[config.mk]
export PLATFORM = ihp-sg13g2
export DESIGN_NAME = vector_exec_sequencer
export DESIGN_NICKNAME = d
export VERILOG_FILES = /design/src/rtl/asip_seq_pkg.sv /design/src/rtl/seq_flag_accumulator.sv /design/src/rtl/vector_exec_sequencer.sv
export SDC_FILE = /design/constraint.sdc
export NUM_CORES = 1
export LEC_CHECK = 0
export BUFFER_PORTS_ARGS = -buffer_cell sg13g2_buf_1
export CORE_AREA = 25 25 88 91
export DETAILED_ROUTE_END_ITERATION = 8
export DIE_AREA = 0 0 113 116
export GPL_TIMING_DRIVEN = 0
export HOLD_SLACK_MARGIN = 0.05
export PLACE_DENSITY = 0.79
export RECOVER_POWER = 25
export SLEW_MARGIN = 20
export SYNTH_ARGS = -nofsm -noshare
export SYNTH_HDL_FRONTEND = slang
export SYNTH_SLANG_ARGS = --single-unit
[constraint.sdc]
create_clock -name clk -period 2.7 [get_ports clk]
set_clock_uncertainty 0.05 [all_clocks]
set_input_delay 0.27 -clock clk [delete_from_list [all_inputs] [get_ports clk]]
set_output_delay 0.27 -clock clk [all_outputs]
set_load 0.05 [all_outputs]
[src/rtl/asip_seq_pkg.sv]
// Shared definitions for the vector execute sequencer: FSM states, ExecuteOp codes
// and elaboration-time width helpers.
package asip_seq_pkg;

  typedef enum logic [1:0] {
    IDLE = 2'd0,
    RUN  = 2'd1,
    DONE = 2'd2
  } seq_state_e;

  // ExecuteOp codes understood by the execute-stage ALU lanes
  localparam logic [2:0] OP_NOP = 3'd0;
  localparam logic [2:0] OP_ADD = 3'd1;
  localparam logic [2:0] OP_SUB = 3'd2;
  localparam logic [2:0] OP_AND = 3'd3;
  localparam logic [2:0] OP_OR  = 3'd4;
  localparam logic [2:0] OP_XOR = 3'd5;
  localparam logic [2:0] OP_SHL = 3'd6;
  localparam logic [2:0] OP_SHR = 3'd7;

  function automatic int clog2_min1(input int v);
    return (v <= 1) ? 1 : $clog2(v);
  endfunction

  function automatic int ceil_div(input int a, input int b);
    return (a + b - 1) / b;
  endfunction

endpackage

[src/rtl/seq_flag_accumulator.sv]
// Accumulates N/Z across the chunks of one command, ignoring disabled lanes.
// o_*_nxt include the chunk currently presented so the final flags can load on its accept.
module seq_flag_accumulator #(
  parameter int NUM_LANES = 4
) (
  input  logic                 clk,
  input  logic                 reset,
  input  logic                 i_clr,
  input  logic                 i_en,
  input  logic [NUM_LANES-1:0] i_lane_en,
  input  logic [NUM_LANES-1:0] i_neg,
  input  logic [NUM_LANES-1:0] i_zero,
  output logic                 o_acc_n_nxt,
  output logic                 o_acc_z_nxt
);

  logic                 r_acc_n;
  logic                 r_acc_z;
  logic [NUM_LANES-1:0] w_neg_m;
  logic [NUM_LANES-1:0] w_zero_m;

  // disabled lanes must look "not negative" and "zero" so they never disturb the result
  for (genvar l = 0; l < NUM_LANES; l++) begin : g_lane
    assign w_neg_m[l]  = i_neg[l] & i_lane_en[l];
    assign w_zero_m[l] = i_zero[l] | ~i_lane_en[l];
  end

  assign o_acc_n_nxt = r_acc_n | (|w_neg_m);
  assign o_acc_z_nxt = r_acc_z & (&w_zero_m);

  always_ff @(posedge clk or posedge reset) begin
    if (reset) begin
      r_acc_n <= 1'b0;
      r_acc_z <= 1'b1;
    end else if (i_clr) begin
      r_acc_n <= 1'b0;
      r_acc_z <= 1'b1;
    end else if (i_en) begin
      r_acc_n <= o_acc_n_nxt;
      r_acc_z <= o_acc_z_nxt;
    end
  end

endmodule

[src/rtl/vector_exec_sequencer.sv]
// Steps one vector command through ceil(len/vectorSize) ALU chunks and updates N/Z flags.
// Optional abort input enabled by defining VECTOR_SEQ_ABORT_EN.
module vector_exec_sequencer
  import asip_seq_pkg::*;
#(
  parameter  int registerSize = 8,
  parameter  int vectorSize   = 4,
  parameter  int maxElems     = 32,
  localparam int LW           = $clog2(maxElems + 1),
  localparam int CW           = clog2_min1(ceil_div(maxElems, vectorSize))
) (
  input  logic                  clk,
  input  logic                  reset,
  input  logic                  cmd_valid,
  output logic                  cmd_ready,
  input  logic [2:0]            cmd_op,
  input  logic [LW-1:0]         cmd_len,
  input  logic                  cmd_setFlags,
  output logic [2:0]            ExecuteOp,
  output logic [CW-1:0]         chunk_idx,
  output logic [vectorSize-1:0] lane_en,
  output logic                  res_valid,
  input  logic                  res_ready,
  output logic                  res_last,
  input  logic [vectorSize-1:0] negativeFlags,
  input  logic [vectorSize-1:0] zeroFlags,
  output logic                  neg_flag,
  output logic                  zero_flag,
`ifdef VECTOR_SEQ_ABORT_EN
  input  logic                  abort,
`endif
  output logic                  done
);

  if (registerSize < 1 || vectorSize < 1 || maxElems < 1) begin : g_bad_cfg
    $error("vector_exec_sequencer: registerSize, vectorSize and maxElems must be positive");
  end

  seq_state_e            r_state;
  logic [2:0]            r_op;
  logic                  r_set;
  logic [CW-1:0]         r_chunk;
  logic [CW-1:0]         r_last_idx;
  logic [vectorSize-1:0] r_last_mask;

  logic [LW-1:0]         w_lm1;
  logic [LW-1:0]         w_rem;
  logic [CW-1:0]         w_last_idx;
  logic [vectorSize-1:0] w_last_mask;
  logic                  w_run;
  logic                  w_is_last;
  logic                  w_abort;
  logic                  w_accept;
  logic                  w_chunk_acc;
  logic                  w_acc_n_nxt;
  logic                  w_acc_z_nxt;

`ifdef VECTOR_SEQ_ABORT_EN
  assign w_abort = abort;
`else
  assign w_abort = 1'b0;
`endif

  // final-chunk geometry is worked out once at accept; only meaningful when len > 0
  assign w_lm1      = cmd_len - LW'(1);
  assign w_rem      = w_lm1 % LW'(vectorSize);
  assign w_last_idx = CW'(w_lm1 / LW'(vectorSize));
  for (genvar l = 0; l < vectorSize; l++) begin : g_mask
    assign w_last_mask[l] = (LW'(l) <= w_rem);
  end

  assign w_run       = (r_state == RUN);
  assign w_is_last   = (r_chunk == r_last_idx);
  assign w_accept    = (r_state == IDLE) & cmd_valid;
  assign w_chunk_acc = w_run & res_ready & ~w_abort;

  assign cmd_ready = (r_state == IDLE);
  assign res_valid = w_run;
  assign done      = (r_state == DONE);
  assign chunk_idx = r_chunk;
  assign ExecuteOp = w_run ? r_op : OP_NOP;
  assign res_last  = w_run & w_is_last;
  assign lane_en   = w_run ? (w_is_last ? r_last_mask : '1) : '0;

  seq_flag_accumulator #(.NUM_LANES(vectorSize)) u_acc (
    .clk         (clk),
    .reset       (reset),
    .i_clr       (w_accept),
    .i_en        (w_chunk_acc),
    .i_lane_en   (lane_en),
    .i_neg       (negativeFlags),
    .i_zero      (zeroFlags),
    .o_acc_n_nxt (w_acc_n_nxt),
    .o_acc_z_nxt (w_acc_z_nxt)
  );

  always_ff @(posedge clk or posedge reset) begin
    if (reset) begin
      r_state     <= IDLE;
      r_op        <= OP_NOP;
      r_set       <= 1'b0;
      r_chunk     <= '0;
      r_last_idx  <= '0;
      r_last_mask <= '0;
      neg_flag    <= 1'b0;
      zero_flag   <= 1'b0;
    end else begin
      case (r_state)
        IDLE: if (cmd_valid) begin
          r_op        <= cmd_op;
          r_set       <= cmd_setFlags;
          r_chunk     <= '0;
          r_last_idx  <= w_last_idx;
          r_last_mask <= w_last_mask;
          r_state     <= (cmd_len != '0) ? RUN : DONE;
        end
        RUN: begin
          if (w_abort) begin
            r_state <= IDLE;
          end else if (res_ready) begin
            if (w_is_last) begin
              r_state <= DONE;
              if (r_set) begin
                neg_flag  <= w_acc_n_nxt;
                zero_flag <= w_acc_z_nxt;
              end
            end else begin
              r_chunk <= r_chunk + CW'(1);
            end
          end
        end
        DONE:    r_state <= IDLE;
        default: r_state <= IDLE;
      endcase
    end
  end

endmodule

==> metrics <==
vias post-DR 942; sw power 599 µW; largest net degree at the start of global routing 9; first-pass GRT wire length 6.56 mm; largest family of logic cells by synthesized area simple AND/OR/NAND/NOR gates; combinational power share 0.497; Synth-to-Final Area Change 19.1%; # setup viols final 0; final worst-path cycle share 0.607; final-stage net count 193; area of the multi-input gates 847 µm²; final worst path period need 1.64 ns; 1st-iter DRT viols 65; Ports 38; share of the synthesized area in the top cell type 0.504; Final Hold Fails 0; Leakage between 100 and 150 nW; GRT Util Overall 0.0463; HPWL after DPL ~3.5 mm; IO buf count 37; first drt pass iteration count 4; power per cell area 623 mW/mm²; Row Count 17; CTS clk-pin slew, worst paths 0.06 ns; WL final approximately 4.2 mm; Post-Syn Nets 141; ANT nets after route 0; GRT Residual Overflow 0; CP required 2.38 ns; area of the core between 0.004 and 0.005 mm²; fmax 610 MHz; TritonCTS Buffers 5; CTS resizes 0; max cap viols 0; H-tree levels 2; predominant post-synthesis flop cell dfrbpq_1; mux share of post-synthesis cell area 0.0746; RSZ-0062 raised after global routing no; Slew HR 0.908; Synth top cells by count 21 x o21ai_1, 20 x dfrbpq_1, 11 x inv_1; max-slew violations 0; Final GP Congestion 0.501; Net Sw Frac 0.415; Die X 113 µm; CP endpoint kind output pin; Synth Cell Area 0.00195 mm²; final setup TNS 0 ns; setup bufs post-CTS 0; share of cells above drive strength 1 0.0533; Tapcells 0; Routed wire per std cell 24.6 µm; die area around 0.013 mm²; Hold Buf Count CTS 0; top-count cell post-synth o21ai_1; Vias/cell 5.57; synthesized area per cell around 16 µm²; post-synthesis compound-gate area fraction 0.132; YS warnings 1; storage element area roughly 980 µm²; simple-gate portion of the synthesized area 0.185; WP data arrival 1.32 ns; clock latency on the worst-skew pair 0.19 ns; Root Buffer buf_2; register area share after synthesis 0.504; # clock sinks 20; maximum VDD drop 0.00440 V; HP Class in2reg; Starting Density 0.485; Filler cells 227; total power 1.44 mW; internal power 843 µW; Worst-Margin Slew 0.230 ns; DRC Markers 0; unique cell type count in the Yosys netlist 24; Hold WS 0.206 ns; xor and xnor area share after synthesis 0.0448; vias in the first global route ~960; sequential power share 0.437; Ant. Diodes 0; TritonCTS clock tree done; status complete, no violations; critical path class reg2out; Max Buffers Root-to-Sink 2; critical path launch point type flip-flop; Clk pwr share 0.066; CP Max Fanout 8; cell taking the most area after synthesis dfrbpq_1; ranking of synthesized cells by area dfrbpq_1 50%, o21ai_1 9.8%, mux2_1 7.5%, and2_1 3.7%, xnor2_1 3.7%; #FFs+latches synth 20; initial antenna violation count 0; Die Height ~120 µm; Post-Synthesis Cells roughly 120; max-fanout violation count 0
power groups by stage:
stage | combinational (mW) | clock (mW) | sequential [mW]
after floorplan | 0.498 | 0 | 0.673
after CTS | 0.726 | 0.0974 | 0.631
after global placement | 0.686 | 0 | 0.633
final | 0.717 | 0.0956 | 0.630
after global routing | 0.787 | 0.108 | 0.642
after detailed placement | 0.724 | 0 | 0.636
cells in the final DEF (no fill, tap or decap):
cell type,count
a21o_1,1
a21oi_1,3
a221oi_1,1
a22oi_1,1
and2_1,8
and3_1,1
buf_1,47
buf_2,7
buf_4,1
dfrbpq_1,20
inv_1,11
inv_4,1
mux2_1,8
nand2_1,8
nand2b_1,3
nand3_1,3
nand3b_1,1
nand4_1,4
nor2_1,7
nor2b_1,3
nor3_1,3
o21ai_1,21
xnor2_1,5
xor2_1,1
logic make-up after synthesis:
logic type,after synthesis
DFF,20
muxes,8
AOI/OAI and AO/OA,27
and+or+nand+nor,41
xor gates and xnor gates,6
buffers and inverters,17
sequential cells by signal, indices dropped and copies added (netlist names):
register	flops
r_last_idx	3
neg_flag	1
zero_flag	1
u_acc.r_acc_z	1
r_state	2
r_op	3
r_set	1
chunk_idx	3
r_last_mask	4
u_acc.r_acc_n	1
final cells by class:
cell class              instances  area share
plain buffers                   5      0.0204
clock buffers                   5      0.0196
inverters                      12      0.0305
multi-input cells              82       0.366
flip-flops and latches         20       0.423
repair buffers                 45       0.141
worst paths after layout:
kind	start	cells past startpoint	to	slack, ns
setup / recovery	chunk_idx[0]	7	lane_en[0]	1.06
hold / removal	cmd_op[1]	2	r_op[1]	0.21
setup reg to reg	chunk_idx[0]	7	u_acc.r_acc_n	1.27
hold reg to reg	r_last_idx[2]	2	r_last_idx[2]	0.25
max in group asynchronous	reset	4	u_acc.r_acc_z	1.90
min in group asynchronous	reset	3	r_set	0.40
metal layers:
layer	wire length, µm	global-route usage	vias up
Metal5	0	0	-
Metal4	73	0	0
Metal3	1570	0.0613	21
Metal2	2520	0.131	402
Metal1	-	-	519
through the flow:
step           area [µm²]  setup slack (ns)  instances  utilization
5_1_grt              2320             0.931        169        0.578
2_1_floorplan        1950              1.29        119            -
3_5_place_dp         2270              1.31        164        0.567
4_1_cts              2320              1.08        169        0.578
3_3_place_gp         2210              1.44        156        0.552
6_report             2320              1.06        169        0.578
worst max-delay path, cell delays in order (launching register included):
cell and delay [ns]:
dfrbpq_1 0.27, xnor2_1 0.14, nand3_1 0.06, buf_4 0.10
buf_1 0.19, inv_4 0.05, a21oi_1 0.08, buf_1 0.22
Power figures use the tool's default switching activity.
